$ cat src/rtl/laser_score_if.sv
// laser_score_if: groups the point stream, placer result and score outputs
// of the laser_score stage.
//   slave  modport : used by laser_score (consumes stream/centres, drives score)
//   master modport : used by the placer-side driver
// Optional macro LASER_SCORE_BEST_EN adds BEST_COVER / BEST_C1 / BEST_C2.
interface laser_score_if;
  logic       PT_VALID;
  logic [3:0] X;
  logic [3:0] Y;
  logic       DONE;
  logic [3:0] C1X;
  logic [3:0] C1Y;
  logic [3:0] C2X;
  logic [3:0] C2Y;
  logic       BUSY;
  logic       SCORE_VALID;
  logic [5:0] COVER;
  logic [5:0] COV1;
  logic [5:0] COV2;
  logic       PT_DROP;
`ifdef LASER_SCORE_BEST_EN
  logic [5:0] BEST_COVER;
  logic [7:0] BEST_C1;
  logic [7:0] BEST_C2;

  modport slave (
    input  PT_VALID, X, Y, DONE, C1X, C1Y, C2X, C2Y,
    output BUSY, SCORE_VALID, COVER, COV1, COV2, PT_DROP,
    output BEST_COVER, BEST_C1, BEST_C2
  );
  modport master (
    output PT_VALID, X, Y, DONE, C1X, C1Y, C2X, C2Y,
    input  BUSY, SCORE_VALID, COVER, COV1, COV2, PT_DROP,
    input  BEST_COVER, BEST_C1, BEST_C2
  );
`else
  modport slave (
    input  PT_VALID, X, Y, DONE, C1X, C1Y, C2X, C2Y,
    output BUSY, SCORE_VALID, COVER, COV1, COV2, PT_DROP
  );
  modport master (
    output PT_VALID, X, Y, DONE, C1X, C1Y, C2X, C2Y,
    input  BUSY, SCORE_VALID, COVER, COV1, COV2, PT_DROP
  );
`endif
endinterface

$ cat src/rtl/laser_score.sv
// laser_score: snoops the placer's point stream into a buffer, latches the two
// circle centres on DONE, then walks the buffer one point per cycle counting
// points within radius sqrt(R2) of C1, of C2 and of either.
// Ports:
//   CLK  - clock, all state on rising edge
//   RST  - synchronous active-high reset
//   bus  - laser_score_if.slave: PT_VALID/X/Y stream, DONE + C1X..C2Y,
//          BUSY, SCORE_VALID, COVER/COV1/COV2, PT_DROP
// Optional macro LASER_SCORE_BEST_EN adds the best-of-runs tracker outputs
// BEST_COVER, BEST_C1 {x,y}, BEST_C2 {x,y}.
//
// state     | meaning
// ----------+-----------------------------------------------------------
// IDLE      | waiting for first point of a frame
// LOAD      | storing points until NPTS have been accepted
// WAIT_DONE | frame complete, waiting for the placer DONE strobe
// EVAL      | walking the buffer, one point per cycle, plus one drain cycle
// REPORT    | SCORE_VALID high for one cycle
module laser_score #(
  parameter int NPTS = 40,
  parameter int R2   = 16
) (
  input logic         CLK,
  input logic         RST,
  laser_score_if.slave bus
);
  localparam int CW = $clog2(NPTS + 1);

  typedef enum logic [2:0] {IDLE, LOAD, WAIT_DONE, EVAL, REPORT} state_t;

  state_t          state_q;
  logic [CW-1:0]   cnt_q;
  logic [CW-1:0]   idx_q;
  logic [3:0]      px_q [NPTS];
  logic [3:0]      py_q [NPTS];
  logic [3:0]      c1x_q, c1y_q, c2x_q, c2y_q;
  logic            hit1_q, hit2_q, hitv_q;
  logic            busy_q, score_valid_q, pt_drop_q;
  logic [5:0]      cover_q, cov1_q, cov2_q;
`ifdef LASER_SCORE_BEST_EN
  logic [5:0]      best_cover_q;
  logic [7:0]      best_c1_q, best_c2_q;
`endif

  logic            accepting_d;
  logic            store_d;
  logic [CW-1:0]   store_idx_d;
  logic [CW-1:0]   rd_idx_d;
  logic            walking_d;
  logic            hit1_d, hit2_d;

  function automatic logic [3:0] abs_diff(input logic [3:0] a, input logic [3:0] b);
    return (a >= b) ? (a - b) : (b - a);
  endfunction

  function automatic logic inside_r(input logic [3:0] px, input logic [3:0] py,
                                    input logic [3:0] cx, input logic [3:0] cy);
    logic [7:0] dx, dy;
    logic [8:0] sum;
    dx  = {4'b0, abs_diff(px, cx)};
    dy  = {4'b0, abs_diff(py, cy)};
    sum = {1'b0, dx * dx} + {1'b0, dy * dy};
    return sum <= 9'(R2);
  endfunction

  always_comb begin
    accepting_d = (state_q == IDLE) || (state_q == LOAD);
    store_d     = bus.PT_VALID && accepting_d;
    store_idx_d = (state_q == IDLE) ? '0 : cnt_q;
    walking_d   = (idx_q < CW'(NPTS));
    // Clamp so the drain cycle (idx_q == NPTS) never reads past the buffer.
    rd_idx_d    = walking_d ? idx_q : '0;
    hit1_d      = inside_r(px_q[rd_idx_d], py_q[rd_idx_d], c1x_q, c1y_q);
    hit2_d      = inside_r(px_q[rd_idx_d], py_q[rd_idx_d], c2x_q, c2y_q);
  end

  // Buffer is never cleared: every entry is written before the walk reads it.
  always_ff @(posedge CLK) begin
    if (store_d) begin
      px_q[store_idx_d] <= bus.X;
      py_q[store_idx_d] <= bus.Y;
    end
  end

  always_ff @(posedge CLK) begin
    if (RST) begin
      state_q       <= IDLE;
      cnt_q         <= '0;
      idx_q         <= '0;
      c1x_q         <= '0;
      c1y_q         <= '0;
      c2x_q         <= '0;
      c2y_q         <= '0;
      hit1_q        <= 1'b0;
      hit2_q        <= 1'b0;
      hitv_q        <= 1'b0;
      busy_q        <= 1'b0;
      score_valid_q <= 1'b0;
      pt_drop_q     <= 1'b0;
      cover_q       <= '0;
      cov1_q        <= '0;
      cov2_q        <= '0;
`ifdef LASER_SCORE_BEST_EN
      best_cover_q  <= '0;
      best_c1_q     <= '0;
      best_c2_q     <= '0;
`endif
    end else begin
      score_valid_q <= 1'b0;
      if (bus.PT_VALID && !accepting_d) pt_drop_q <= 1'b1;

      case (state_q)
        IDLE: begin
          if (bus.PT_VALID) begin
            cnt_q  <= CW'(1);
            busy_q <= 1'b1;
            state_q <= (NPTS == 1) ? WAIT_DONE : LOAD;
          end
        end
        LOAD: begin
          if (bus.PT_VALID) begin
            cnt_q <= cnt_q + CW'(1);
            if (cnt_q == CW'(NPTS - 1)) state_q <= WAIT_DONE;
          end
        end
        WAIT_DONE: begin
          if (bus.DONE) begin
            c1x_q   <= bus.C1X;
            c1y_q   <= bus.C1Y;
            c2x_q   <= bus.C2X;
            c2y_q   <= bus.C2Y;
            cover_q <= '0;
            cov1_q  <= '0;
            cov2_q  <= '0;
            idx_q   <= '0;
            hitv_q  <= 1'b0;
            state_q <= EVAL;
          end
        end
        EVAL: begin
          // Hit flags are registered, so accumulation trails the walk by one
          // cycle; the extra drain cycle folds in the last point.
          if (hitv_q) begin
            cov1_q  <= cov1_q  + {5'b0, hit1_q};
            cov2_q  <= cov2_q  + {5'b0, hit2_q};
            cover_q <= cover_q + {5'b0, hit1_q | hit2_q};
          end
          if (walking_d) begin
            hit1_q <= hit1_d;
            hit2_q <= hit2_d;
            hitv_q <= 1'b1;
            idx_q  <= idx_q + CW'(1);
          end else begin
            hitv_q        <= 1'b0;
            score_valid_q <= 1'b1;
            state_q       <= REPORT;
          end
        end
        REPORT: begin
`ifdef LASER_SCORE_BEST_EN
          if (cover_q > best_cover_q) begin
            best_cover_q <= cover_q;
            best_c1_q    <= {c1x_q, c1y_q};
            best_c2_q    <= {c2x_q, c2y_q};
          end
`endif
          cnt_q   <= '0;
          busy_q  <= 1'b0;
          state_q <= IDLE;
        end
        default: begin
          busy_q  <= 1'b0;
          state_q <= IDLE;
        end
      endcase
    end
  end

  assign bus.BUSY        = busy_q;
  assign bus.SCORE_VALID = score_valid_q;
  assign bus.COVER       = cover_q;
  assign bus.COV1        = cov1_q;
  assign bus.COV2        = cov2_q;
  assign bus.PT_DROP     = pt_drop_q;
`ifdef LASER_SCORE_BEST_EN
  assign bus.BEST_COVER  = best_cover_q;
  assign bus.BEST_C1     = best_c1_q;
  assign bus.BEST_C2     = best_c2_q;
`endif

endmodule

$ cat src/flat_wrapper.sv
// flat-port wrapper written by rule: the top's interface ports become plain ports
module laser_score_flat 
#(
  parameter int NPTS = 40,
  parameter int R2   = 16
)
  (CLK, RST, bus_PT_VALID, bus_X, bus_Y, bus_DONE, bus_C1X, bus_C1Y, bus_C2X, bus_C2Y, bus_BUSY, bus_SCORE_VALID, bus_COVER, bus_COV1, bus_COV2, bus_PT_DROP);
  laser_score_if bus_i ();
  input logic CLK;
  input logic RST;
  input wire logic [$bits(bus_i.PT_VALID)-1:0] bus_PT_VALID;
  input wire logic [$bits(bus_i.X)-1:0] bus_X;
  input wire logic [$bits(bus_i.Y)-1:0] bus_Y;
  input wire logic [$bits(bus_i.DONE)-1:0] bus_DONE;
  input wire logic [$bits(bus_i.C1X)-1:0] bus_C1X;
  input wire logic [$bits(bus_i.C1Y)-1:0] bus_C1Y;
  input wire logic [$bits(bus_i.C2X)-1:0] bus_C2X;
  input wire logic [$bits(bus_i.C2Y)-1:0] bus_C2Y;
  output wire logic [$bits(bus_i.BUSY)-1:0] bus_BUSY;
  output wire logic [$bits(bus_i.SCORE_VALID)-1:0] bus_SCORE_VALID;
  output wire logic [$bits(bus_i.COVER)-1:0] bus_COVER;
  output wire logic [$bits(bus_i.COV1)-1:0] bus_COV1;
  output wire logic [$bits(bus_i.COV2)-1:0] bus_COV2;
  output wire logic [$bits(bus_i.PT_DROP)-1:0] bus_PT_DROP;
  assign bus_i.PT_VALID = bus_PT_VALID;
  assign bus_i.X = bus_X;
  assign bus_i.Y = bus_Y;
  assign bus_i.DONE = bus_DONE;
  assign bus_i.C1X = bus_C1X;
  assign bus_i.C1Y = bus_C1Y;
  assign bus_i.C2X = bus_C2X;
  assign bus_i.C2Y = bus_C2Y;
  assign bus_BUSY = bus_i.BUSY;
  assign bus_SCORE_VALID = bus_i.SCORE_VALID;
  assign bus_COVER = bus_i.COVER;
  assign bus_COV1 = bus_i.COV1;
  assign bus_COV2 = bus_i.COV2;
  assign bus_PT_DROP = bus_i.PT_DROP;
  laser_score #(.NPTS(NPTS), .R2(R2)) u_core (.CLK(CLK), .RST(RST), .bus(bus_i));
endmodule
$ cat config.mk
export PLATFORM = asap7
export DESIGN_NAME = laser_score_flat
export DESIGN_NICKNAME = d
export VERILOG_FILES = /design/src/rtl/laser_score_if.sv /design/src/rtl/laser_score.sv /design/src/flat_wrapper.sv
export SDC_FILE = /design/constraint.sdc
export NUM_CORES = 1
export LEC_CHECK = 0
export ABC_AREA = 1
export ABC_CLOCK_PERIOD_IN_PS = 1541
export BUFFER_PORTS_ARGS = -buffer_cell BUFx2_ASAP7_75t_R
export CAP_MARGIN = 15
export CORE_MARGIN = 1
export CORE_UTILIZATION = 40
export CORNER = BC
export CTS_CLUSTER_SIZE = 20
export DETAILED_ROUTE_END_ITERATION = 8
export GPL_ROUTABILITY_DRIVEN = 0
export MAX_ROUTING_LAYER = M5
export PLACE_DENSITY_LB_ADDON = 0.2
export SYNTH_ARGS = -nofsm -noshare
export SYNTH_HDL_FRONTEND = slang
export SYNTH_SLANG_ARGS = --single-unit
$ cat constraint.sdc
# times in ps, capacitances in fF
create_clock -name CLK -period 1541 [get_ports CLK]
set_clock_uncertainty 20 [all_clocks]
set_input_delay 308.2 -clock CLK [delete_from_list [all_inputs] [get_ports CLK]]
set_output_delay 308.2 -clock CLK [all_outputs]
set_load 5 [all_outputs]
; ---- Word-level counts from Yosys, hierarchy flattened
; Memory sizes are Yosys's and may differ from the RTL's.
; Index checks and enable logic that the tools add are counted.
[classes]
add_sub_neg = 15
multipliers = 4
n_div = 0
n_lt_le_gt_ge = 7
eq_ne = 12
shift = 0
mux = 32
n_bitwise = 3
reduce_logical = 17
[ops]
columns = op, count
row1 = 6-bit 2-to-1 mux, 9
row2 = 6-bit one-hot mux with 2 select lines, 4
row3 = 4-bit by 4-bit multiplier with 8-bit output, 4
row4 = 4-bit subtractor, 8
row5 = 6-bit by 1-bit adder with 6-bit output, 3
row6 = 8-bit by 8-bit adder with 9-bit output, 2
row7 = 9-bit by 5-bit less-or-equal comparator with 1-bit output (second input constant), 2
row8 = 6-bit one-hot mux with 3 select lines, 1
row9 = 4-bit greater-or-equal comparator, 4
row10 = 4-bit 2-to-1 mux, 4
row11 = 3-bit 2-to-1 mux, 5
row12 = 6-bit by 1-bit adder with 6-bit output (second input constant), 2
row13 = 3-bit one-hot mux with 4 select lines, 1
row14 = 2-bit != test (second input constant), 5
row15 = 3-bit AND reduction, 3
row16 = 2-bit AND reduction, 4
row17 = 3-bit by 2-bit equality test with 1-bit output (second input constant), 2
row18 = 6-bit equality test (second input constant), 1
row19 = 6-bit < comparator (second input constant), 1
row20 = 1-bit 2-to-1 mux, 6
row21 = 5-bit AND reduction, 1
row22 = 2-bit by 1-bit != test with 1-bit output (second input constant), 2
row23 = 1-bit one-hot mux with 2 select lines, 2
row24 = 3-bit by 1-bit equality test with 1-bit output (second input constant), 1
row25 = other kinds (11), 13
[totals]
reg_bits = 55
latchBits = 0
ram_bits = 320
rom_bits = 0
inputBits = 28
out_inout_bits = 21
word_cells = 108
n_memories = 2
[mem_list]
columns = name, words, width, read_ports, rd_ports_with_merged_regs, write_ports, line
row1 = u_core.px_q, 40, 4, 1, 0, 1, laser_score.sv:34  ; logic [3:0] px_q [NPTS];
row2 = u_core.py_q, 40, 4, 1, 0, 1, laser_score.sv:35  ; logic [3:0] py_q [NPTS];

; ---- Longest topological paths before layout
; Gate-level depths: netlist of the first run.
; An unclocked memory read counts as a cell.
[depth]
ltp_word = 8
ltp_mapped = 38
depth_no_buf = 35

; ---- Least setup slack after synthesis of the first run
; No wires, ideal clock.
[synth_path]
path_type = reg-to-reg
start = register u_core.idx_q[3]
end = register u_core.hit1_q
setup_time_ps = 14.8
t_arrival_ps = 640.0
required_time_ps = 1506.2
path_slack_ps = 866.2
path_stages_with_launch = 38
path_buffers = 4
period_less_slack_ps = 674.8
cell_sequence = DFFHQNx1 BUFx6f AOI21x1 BUFx6f NOR2x2 BUFx4f BUFx3 AO21x1 AOI21x1 AOI211x1 NOR2x1 INVx1 OAI21x1 NAND2x1 INVx1 AO21x1 AOI21x1 AOI21x1 [2 not listed] NAND2x1 OR2x2 AND2x4 NOR2x1 FAx1 INVx1 FAx1 INVx1 FAx1 INVx1 FAx1 OR4x1 FAx1 OR4x1 NOR2x1 AND3x1 NAND2x1 AOI21x1
[synth_via]
elab_chain_len = 8
elab_cells_between_ends = 17
cone_classes = 5 x add/sub / 2 x mul / 4 x order compare / 3 x mux / 1 x reduce/logical / 2 x memory
[synth_rtl]
columns = item, line
row1 = from (decl), laser_score.sv:33  ; logic [CW-1:0] idx_q;
row2 = from (signal assigned), laser_score.sv:152  ; idx_q <= idx_q + CW'(1);
row3 = 6-bit < comparator, laser_score.sv:70  ; walking_d = (idx_q < CW'(NPTS));
row4 = 6-bit 2-to-1 mux, laser_score.sv:72  ; rd_idx_d = walking_d ? idx_q : '0;
row5 = memory 40 x 4 bit (on tied branches), n/a
row6 = 4-bit subtractor or 4-bit greater-or-equal comparator (tied branches), laser_score.sv:53  ; return (a >= b) ? (a - b) : (b - a);
row7 = 4-bit 2-to-1 mux, laser_score.sv:53
row8 = 4-bit by 4-bit multiplier with 8-bit output, laser_score.sv:62  ; sum = {1'b0, dx * dx} + {1'b0, dy * dy};
row9 = 8-bit by 8-bit adder with 9-bit output, laser_score.sv:62
row10 = 9-bit by 5-bit less-or-equal comparator with 1-bit output, laser_score.sv:63  ; return sum <= 9'(R2);
row11 = to (signal assigned), laser_score.sv:149  ; hit1_q <= hit1_d;
row12 = to (decl), laser_score.sv:37  ; logic hit1_q, hit2_q, hitv_q;
; Parallel ways exist; a longest one is shown, timed or not.
; A chain may end at the register's enable or synchronous reset.

; ---- Worst setup path after layout of the first run
[layout_path]
start = register u_core.idx_q[4]
end = register u_core.hit2_q
[layout_via]
elab_chain_len = 8
elab_cells_between_ends = 17
cone_classes = 5 x add/sub / 2 x mul / 4 x order compare / 3 x mux / 1 x reduce/logical / 2 x memory
[layout_rtl]
columns = item, line
row1 = 6-bit < comparator, laser_score.sv:70
row2 = 6-bit 2-to-1 mux, laser_score.sv:72
row3 = memory 40 x 4 bit (on tied branches), n/a
row4 = 4-bit subtractor or 4-bit greater-or-equal comparator (tied branches), laser_score.sv:53
row5 = 4-bit 2-to-1 mux, laser_score.sv:53
row6 = 4-bit by 4-bit multiplier with 8-bit output, laser_score.sv:62
row7 = 8-bit by 8-bit adder with 9-bit output, laser_score.sv:62
row8 = 9-bit by 5-bit less-or-equal comparator with 1-bit output, laser_score.sv:63
row9 = to (signal assigned), laser_score.sv:150  ; hit2_q <= hit2_d;
row10 = to (decl), laser_score.sv:37
; Parallel ways exist; a longest one is shown, timed or not.

==> flow_summary.yaml, run 1 <==
logic_synthesis:
  post-synth-top-area-cell: "DFFHQNx1"
  synth.area.top_cells: "DFFHQNx1 34%, NAND2x1 11%, NOR2x1 7.8%, OAI21x1 7.2%, OA21x2 7.1%"
  synth-main-ff-cell: "DFFHQNx1"
  synth_area_sq_um: 320
  asyncSetResetFlopFracSynth: 0
  synth_seq_area_share: 0.341
  synth_top_area_frac: 0.341
  ys.warnings.count: 1
  netlist_instances: 2600
  ys_ff_latch: 375
  syn_avg_cell_area_sq_um: 0.123
  synth_nets: 2645
  synth_cell_type_count: 40
clock_network:
  cts-resized-gates: 0
  cts_buffers: 23
  postCtsSetupBuffers: 0
  cts.sink_count: 375
  clock_path_buffers: 3
  clk_transition_reported_paths_ps: 13
  number_of_levels_in_the_clock_h_tree: 1
  cts_root_buf: "BUFx8"
  clock_network_latency_to_the_later_pin_of_the_worst_skew_pair_ps: 78
  holdBufCountCts: 0
  cts_tree: "done"
hold_path:
  min_delay_worst_endpoint: "u_core.bus.COVER[3]"
  hold_class: "reg2reg"
  worst_hold_path.num_cells: 1
  holdCritStartpoint: "u_core.bus.COVER[3]"
power:
  seqPwrFrac: 0.312
  pwr_density_cell_nw_per_um2: 3880
  p_switching_mw: 0.513
  internal_power_mw: 0.759
  finalPower_mw: 1.27
  maximum_vdd_drop_v: 0.00306
  clock_power_share: 0.224
  swShare: 0.403
  power_leakage_nw: 215
  comb_power_share: 0.465
die:
  core-area_sq_um: 793
  chipWidth_um: 30.3
  num_rows: 104
  fp.dieH_um: 30.3
  dieArea_sq_um: 918
  start_util: 0.404
  pin_count: 49
job:
  max_cap_viol_count: 0
routing:
  drt_first_pass_iters: 4
  detail_route.vias_per_cell: 7.81
  route.vias.total: 21769
  drt_drc_violations_left: 0
  routed_wirelength_mm: 7.60
  detailedRoute.firstIterationViolations: 349
  route.antenna.remaining_nets: 0
  routed_wire_length_per_instance_um: 2.73
grt:
  grt_first_pass_wirelength_mm: 11.4
  groute.usage.overall: 0.127
  grt_max_degree: 79
  gr-total-overflow: 0
  first_global_vias: 19324
cells_and_area:
  final_net_count: 2563
  syn_to_final_growth_pct: 2.20
  post-route-util: 0.413
  final_common_cell: "NAND2x1"
  final_layout_size_suffix_gt1_frac: 0.170
  insertedDiodeCount: 0
  final_cell_count_no_fill: 2789
  most-common-layout-cells: "405 x NAND2x1, 374 x DFFHQNx1, 285 x NOR2x1"
worst_setup_path:
  worstReg2RegStart: "u_core.idx_q[4]"
  timing.reg2reg.setup_slack_ps: 533
  cp_slowest_stage_delay_ps: 90
  worst-path-buf-inv: 7
  cell_with_the_largest_stage_delay_on_the_worst_path: "INVx3"
  timing.setup.critical_path_class: "reg2reg"
  critical_path.top_delay_family: "buffers and inverters"
  critical_path.reg2reg.endpoint: "u_core.hit2_q"
  worstPathRequired_ps: 1585
  r2r.worst_path.cells: 32
  cp.arrival_ps: 1051
  timing.critical_path.mode_cell: "OAI21x1"
  critical_path.max_fanout: 41
  crit_path_start_kind: "flop"
  crit_path_end_kind: "flop"
timing:
  rsz0062_at_grt: "no"
  final-setup-viol-count: 0
  min_period_over_period: 0.654
  period_minus_slack_ps: 1008
  clock.fmax_mhz: 992
  fin_worst_hold_slack_ps: 16.1
  report.final.hold_viol_count: 0
  max_slew_margin: 0.265
  fin_tns_setup_ps: 0
  worst-slew-pin-transition_ps: 235
  report.final.slew_viol_count: 0
placement:
  detailedPlacementHpwl_mm: 4.99
  place.port_buffers: 48
  dpl.cell_count: 2754
run_status:
  status: "finished, final reports clean"
kinds of logic after synthesis:
kind of cell             count (synthesis)  synth area share
XOR/XNOR                                19           0.00956
AND/OR/NAND/NOR                        874             0.253
flip-flops                             375             0.341
AO/OA/AOI/OAI                          896             0.306
adder cells (fa/ha/maj)                 17            0.0108
buffers and inverters                  419            0.0795
state kept, by name, summed over array words and instances, names as in the netlist:
name	count
u_core.hit2_q	1
u_core.cnt_q	6
u_core.state_q	3
u_core.bus.COV2	6
u_core.c2y_q	4
u_core.hitv_q	1
u_core.c2x_q	4
u_core.hit1_q	1
u_core.bus.BUSY	1
u_core.bus.COV1	6
u_core.c1x_q	4
u_core.px_q	160
u_core.bus.PT_DROP	1
u_core.c1y_q	4
u_core.idx_q	6
u_core.bus.SCORE_VALID	1
u_core.py_q	160
u_core.bus.COVER	6
final cells by class:
| type | instances | area, sq um |
|---|---|---|
| flip-flops and latches | 375 | 109 |
| inverters | 249 | 11.0 |
| well taps | 261 | 7.61 |
| multi-input cells | 1806 | 186 |
| clock buffers | 33 | 8.00 |
| fillers | 3911 | 466 |
| clock inverters | 2 | 0.846 |
| repair buffers | 63 | 4.93 |
how the worst max path moves through the flow:
stage | start | end | slack [ps] | cells after the start
2_1_floorplan | u_core.idx_q[3] | u_core.hit1_q | 866 | 37
3_3_place_gp | u_core.idx_q[4] | u_core.hit2_q | 573 | 32
3_5_place_dp | u_core.idx_q[4] | u_core.hit2_q | 552 | 32
4_1_cts | u_core.idx_q[4] | u_core.hit2_q | 557 | 32
5_1_grt | u_core.idx_q[4] | u_core.hit2_q | 509 | 32
6_report | u_core.idx_q[4] | u_core.hit2_q | 533 | 32
worst reg2reg max path: cells and delay by family (launching register included):
kind,cells,stage delay [ps]
AOI/OAI and AO/OA,11,188
xor gates and xnor gates,1,32
and+or+nand+nor,9,245
buffers and inverters,7,284
adders and majority gates,4,179
DFF,1,52
synthesized netlist by cell type (2+ instances only):
cell	n
NAND2x1	405
DFFHQNx1	375
NOR2x1	286
INVx1	243
AO21x1	223
OA21x2	222
OAI21x1	198
AOI21x1	179
BUFx2	124
AND3x1	59
AOI211x1	48
AND2x2	45
NOR3x1	34
BUFx3	22
NAND3x1	18
FAx1	17
OA211x2	17
BUFx6f	14
XOR2x2	14
OR2x2	9
BUFx4f	8
INVx2	5
OAI22x1	5
NOR2x2	4
XNOR2x2	4
AND5x1	3
NAND2x2	3
AND4x1	2
BUFx12f	2
OR4x1	2
power by group through the flow:
stage / clock network, mW / logic [mW] / registers, mW
after floorplan: 0 / 0.545 / 0.407
after global placement: 0 / 0.581 / 0.409
after detailed placement: 0 / 0.591 / 0.409
after CTS: 0.288 / 0.591 / 0.397
after global routing: 0.298 / 0.618 / 0.396
final: 0.285 / 0.591 / 0.396
stage by stage:
stage,setup WS (ps),cell area [sq um]
CTS,557,327
finish,533,327
global route,509,327
floorplan,866,320
detailed placement,552,319
global placement,573,319
layer usage:
layer / routed length, um / vias to the layer above / GRT usage
M7: 0 / - / -
M6: 0 / 0 / -
M5: 99 / 0 / 0.00933
M4: 546 / 82 / 0.0137
M3: 3710 / 1039 / 0.202
M2: 3250 / 12352 / 0.246
M1: - / 8296 / -
(Power assumes the default switching activity.)
==> run 2: changes to the inputs <==
--- a/config.mk
+++ b/config.mk
@@ -6,7 +6,7 @@
 export NUM_CORES = 1
 export LEC_CHECK = 0
 export ABC_AREA = 1
-export ABC_CLOCK_PERIOD_IN_PS = 1541
+export ABC_CLOCK_PERIOD_IN_PS = 1040
 export BUFFER_PORTS_ARGS = -buffer_cell BUFx2_ASAP7_75t_R
 export CAP_MARGIN = 15
 export CORE_MARGIN = 1
==> constraint.sdc (replaced) <==
# times in ps, capacitances in fF
create_clock -name CLK -period 1040 [get_ports CLK]
set_clock_uncertainty 20 [all_clocks]
set_input_delay 208 -clock CLK [delete_from_list [all_inputs] [get_ports CLK]]
set_output_delay 208 -clock CLK [all_outputs]
set_load 5 [all_outputs]
==> flow_summary.yaml, run 2 (synthesis results as in run 1) <==
clock_network:
  cts-resized-gates: 0
  holdBufCountCts: 0
  cts_tree: "done"
  clock_network_latency_to_the_later_pin_of_the_worst_skew_pair_ps: 75
  number_of_levels_in_the_clock_h_tree: 1
  clk_transition_reported_paths_ps: 13
  cts_buffers: 23
  cts_root_buf: "BUFx8"
  postCtsSetupBuffers: 0
  clock_path_buffers: 3
  cts.sink_count: 375
hold_path:
  min_delay_worst_endpoint: "u_core.bus.COV2[3]"
  holdCritStartpoint: "u_core.bus.COV2[3]"
  worst_hold_path.num_cells: 1
  hold_class: "reg2reg"
timing:
  report.final.slew_viol_count: 0
  final-setup-viol-count: 0
  rsz0062_at_grt: "no"
  max_slew_margin: 0.117
  fin_tns_setup_ps: 0
  period_minus_slack_ps: 855
  worst-slew-pin-transition_ps: 282
  report.final.hold_viol_count: 0
  min_period_over_period: 0.822
  clock.fmax_mhz: 1170
  final_critical_path_setup_slack_ps: 185
  fin_worst_hold_slack_ps: 16.7
worst_setup_path:
  cp.arrival_ps: 896
  worstReg2RegStart: "u_core.idx_q[3]"
  critical_path.reg2reg.endpoint: "u_core.hit2_q"
  timing.critical_path.mode_cell: "OAI21x1"
  worstPathRequired_ps: 1082
  crit_path_start_kind: "flop"
  timing.reg2reg.setup_slack_ps: 185
  crit_path_end_kind: "flop"
  r2r.worst_path.cells: 31
  critical_path.max_fanout: 23
  cp_slowest_stage_delay_ps: 58
  timing.setup.critical_path_class: "reg2reg"
  cell_with_the_largest_stage_delay_on_the_worst_path: "FAx1"
routing:
  route.antenna.remaining_nets: 0
  routed_wirelength_mm: 7.84
  m2_length_mm: 3.28
  drt_first_pass_iters: 4
  route.vias.total: 21726
  routed_wire_length_per_instance_um: 2.80
  m3RoutedLength_mm: 3.90
  detail_route.vias_per_cell: 7.75
  drt_drc_violations_left: 0
  detailedRoute.firstIterationViolations: 318
  routed-wl-m4_um: 554
grt:
  grt_first_pass_wirelength_mm: 11.7
  first_global_vias: 19470
  grt_max_degree: 80
  groute.usage.overall: 0.132
  gr-total-overflow: 0
cells_and_area:
  most-common-layout-cells: "405 x NAND2x1, 374 x DFFHQNx1, 285 x NOR2x1"
  final_layout_size_suffix_gt1_frac: 0.174
  final_net_count: 2572
  syn_to_final_growth_pct: 2.66
  insertedDiodeCount: 0
  final_common_cell: "NAND2x1"
  largestRegisters: "u_core.px_q (160), u_core.py_q (160)"
  final_cell_count_no_fill: 2802
  post-route-util: 0.415
  fill_cell_total_of_the_finished_layout: 3948
power:
  comb_power_share: 0.459
  internal_power_mw: 1.15
  clock_power_share: 0.232
  power_leakage_nw: 217
  maximum_vdd_drop_v: 0.00429
  pwr_density_cell_nw_per_um2: 5780
  seqPwrFrac: 0.309
  p_switching_mw: 0.756
  swShare: 0.397
job:
  max_cap_viol_count: 0
die:
  chipWidth_um: 30.3
  core-area_sq_um: 793
  pin_count: 49
  start_util: 0.404
  fp.dieH_um: 30.3
  num_rows: 104
  dieArea_sq_um: 918
run_status:
  status: "finished, final reports clean"
placement:
  detailedPlacementHpwl_mm: 5.21
  place.port_buffers: 48
  dpl.cell_count: 2763
  placement.setup.worst_slack_ps: 200
-- run 2: power groups by stage --
stage               clock network (mW)  registers, mW  logic (mW)
finish                           0.440          0.587       0.874
global route                     0.460          0.587       0.914
CTS                              0.445          0.588       0.876
detailed placement                   0          0.606       0.875
global placement                     0          0.606       0.865
floorplan                            0          0.603       0.808
-- run 2: area by class of cell --
cell class,count,area (sq um),area share
clock buffer,37,8.89,0.0270
multi-input combinational,1806,186,0.564
timing repair buffer,72,6.12,0.0186
sequential,375,109,0.333
tap,261,7.61,0.0231
clock inverter,2,0.219,0.000665
inverter,249,11.0,0.0336
-- run 2: worst max-delay path, delay by kind of cell, from the launching register on --
family	cells	cell delay (ps)
AOI/OAI and AO/OA	10	200
xor gates and xnor gates	1	32
adders and majority gates	4	178
buffers and inverters	7	146
DFF	1	53
and+or+nand+nor	9	172
-- run 2: how the worst max path moves through the flow --
stage | start | end | slack (ps)
2_1_floorplan | u_core.idx_q[3] | u_core.hit1_q | 365
3_3_place_gp | u_core.idx_q[3] | u_core.hit1_q | 211
3_5_place_dp | u_core.idx_q[4] | u_core.hit2_q | 200
4_1_cts | u_core.idx_q[4] | u_core.hit2_q | 198
5_1_grt | u_core.idx_q[4] | u_core.hit1_q | 153
6_report | u_core.idx_q[3] | u_core.hit2_q | 185
-- run 2: per-layer routing --
layer | vias to the layer above | share of wire | global-route usage
M7 | - | 0 | -
M5 | 0 | 0.014 | 0.00981
M1 | 8316 | - | -
M2 | 12376 | 0.42 | 0.252
M6 | 0 | 0 | -
M3 | 961 | 0.50 | 0.212
M4 | 73 | 0.071 | 0.0158
-- run 2: stage by stage --
step,power (mW),area [sq um]
after floorplan,1.41,320
after detailed placement,1.48,320
after CTS,1.91,329
after global routing,1.96,329
after global placement,1.47,320
final,1.90,329
==> run 3: changes to the inputs <==
--- a/config.mk
+++ b/config.mk
@@ -6,7 +6,7 @@
 export NUM_CORES = 1
 export LEC_CHECK = 0
 export ABC_AREA = 1
-export ABC_CLOCK_PERIOD_IN_PS = 1040
+export ABC_CLOCK_PERIOD_IN_PS = 830
 export BUFFER_PORTS_ARGS = -buffer_cell BUFx2_ASAP7_75t_R
 export CAP_MARGIN = 15
 export CORE_MARGIN = 1
==> constraint.sdc (replaced) <==
# times in ps, capacitances in fF
create_clock -name CLK -period 830 [get_ports CLK]
set_clock_uncertainty 20 [all_clocks]
set_input_delay 166 -clock CLK [delete_from_list [all_inputs] [get_ports CLK]]
set_output_delay 166 -clock CLK [all_outputs]
set_load 5 [all_outputs]
==> flow_summary.yaml, run 3 (synthesis results as in run 1) <==
worst_setup_path:
  timing.critical_path.mode_cell: "OAI21x1"
  cp_slowest_stage_delay_ps: 58
  worst-path-buf-inv: 8
  critical_path.max_fanout: 16
  cp.arrival_ps: 829
  cell_with_the_largest_stage_delay_on_the_worst_path: "FAx1"
  critical_path.top_delay_family: "adder cells"
  worstPathRequired_ps: 873
  crit_path_start_kind: "flop"
  timing.setup.critical_path_class: "reg2reg"
  crit_path_end_kind: "flop"
cells_and_area:
  multi_input_area_sq_um: 186
  largestRegisters: "u_core.px_q (160), u_core.py_q (160)"
  final_net_count: 2594
  fill_cell_total_of_the_finished_layout: 3830
  final_layout_size_suffix_gt1_frac: 0.180
  syn_to_final_growth_pct: 3.28
  final_cell_area_sq_um: 331
  post-route-util: 0.417
  insertedDiodeCount: 0
  seq_area_sq_um: 109
  most-common-layout-cells: "405 x NAND2x1, 374 x DFFHQNx1, 285 x NOR2x1"
  final_common_cell: "NAND2x1"
run_status:
  status: "finished, final reports clean"
timing:
  report.final.hold_viol_count: 0
  fin_tns_setup_ps: 0
  min_period_over_period: 0.946
  final_critical_path_setup_slack_ps: 44.6
  worst-slew-pin-transition_ps: 146
  max_slew_margin: 0.543
  rsz0062_at_grt: "no"
  clock.fmax_mhz: 1270
  final-setup-viol-count: 0
  period_minus_slack_ps: 785
  report.final.slew_viol_count: 0
placement:
  placement.cell_area_sq_um: 322
  place.port_buffers: 48
  detailedPlacementHpwl_mm: 5.15
  placement.setup.worst_slack_ps: 29.6
clock_network:
  postCtsSetupBuffers: 0
  clk_transition_reported_paths_ps: 13
  clock_path_buffers: 3
  cts_root_buf: "BUFx8"
  number_of_levels_in_the_clock_h_tree: 1
  cts_tree: "done"
  holdBufCountCts: 0
  clock_network_latency_to_the_later_pin_of_the_worst_skew_pair_ps: 75
  cts.sink_count: 375
  cts-resized-gates: 0
  cts_buffers: 23
grt:
  gr-total-overflow: 0
  grt_first_pass_wirelength_mm: 11.5
  groute.usage.overall: 0.129
  first_global_vias: 19349
  grt_max_degree: 58
die:
  dieArea_sq_um: 918
  fp.dieH_um: 30.3
  core-area_sq_um: 793
  pin_count: 49
  chipWidth_um: 30.3
  start_util: 0.404
  num_rows: 104
routing:
  routed_wire_length_per_instance_um: 2.74
  routed_wirelength_mm: 7.73
  route.antenna.remaining_nets: 0
  detailedRoute.firstIterationViolations: 373
  route.vias.total: 21729
  drt_drc_violations_left: 0
  drt_first_pass_iters: 4
  detail_route.vias_per_cell: 7.70
power:
  maximum_vdd_drop_v: 0.00587
  power_leakage_nw: 221
  finalPower_mw: 2.36
  pwr_density_cell_nw_per_um2: 7150
hold_path:
  hold_class: "reg2reg"
job:
  max_cap_viol_count: 0
-- run 3: cell types whose count changed in the layout (fill, tap and decap cells not counted) --
cell    before  now
BUFx24       1    0
BUFx6f       9   19
BUFx2       56   54
BUFx3       15   27
INVx3        3    2
INVx8        1    2
-- run 3: final timing paths --
path                       startpoint                   to  slack [ps]  cells past startpoint
hold reg to reg   u_core.bus.COVER[3]  u_core.bus.COVER[3]          16                      1
setup reg to reg      u_core.idx_q[3]        u_core.hit2_q          45                     33
setup / recovery      u_core.idx_q[3]        u_core.hit2_q          45                     33
hold / removal    u_core.bus.COVER[3]  u_core.bus.COVER[3]          16                      1
-- run 3: cell type report --
cell class	count	area share
multi-input cells	1806	0.561
flip-flops and latches	375	0.331
inverters	249	0.0334
repair buffers	94	0.0261
clock buffers	34	0.0251
well taps	261	0.0230
clock inverters	2	0.000881
-- run 3: power by group --
| group | switching [mW] | internal, mW | leakage, nW |
|---|---|---|---|
| combinational | 0.677 | 0.419 | 161 |
| clock | 0.252 | 0.280 | 8.36 |
| sequential | 0.0188 | 0.717 | 51.6 |
| total | 0.948 | 1.42 | 221 |
-- run 3: routing by layer --
metal / vias up / wire (um) / track usage
M3: 976 / 3710 / 0.202
M6: 0 / 0 / -
M4: 70 / 545 / 0.0169
M1: 8358 / - / -
M5: 0 / 109 / 0.0102
M7: - / 0 / -
M2: 12325 / 3370 / 0.251
-- run 3: stage by stage --
step,instances,hold slack [ps]
final,2821,16.3
after global routing,2821,17.6
after CTS,2818,16.5
after detailed placement,2782,16.2
after global placement,2782,15.9
after floorplan,2600,15.1
-- run 3: worst reg2reg max path: cells and delay by family, from the launching register on --
family          cells  stage delay [ps]
fa+ha+maj           4              185
compound gates     11              183
buf+inv             8              169
simple gates        9              136
flops               1               52
xor+xnor            1               33
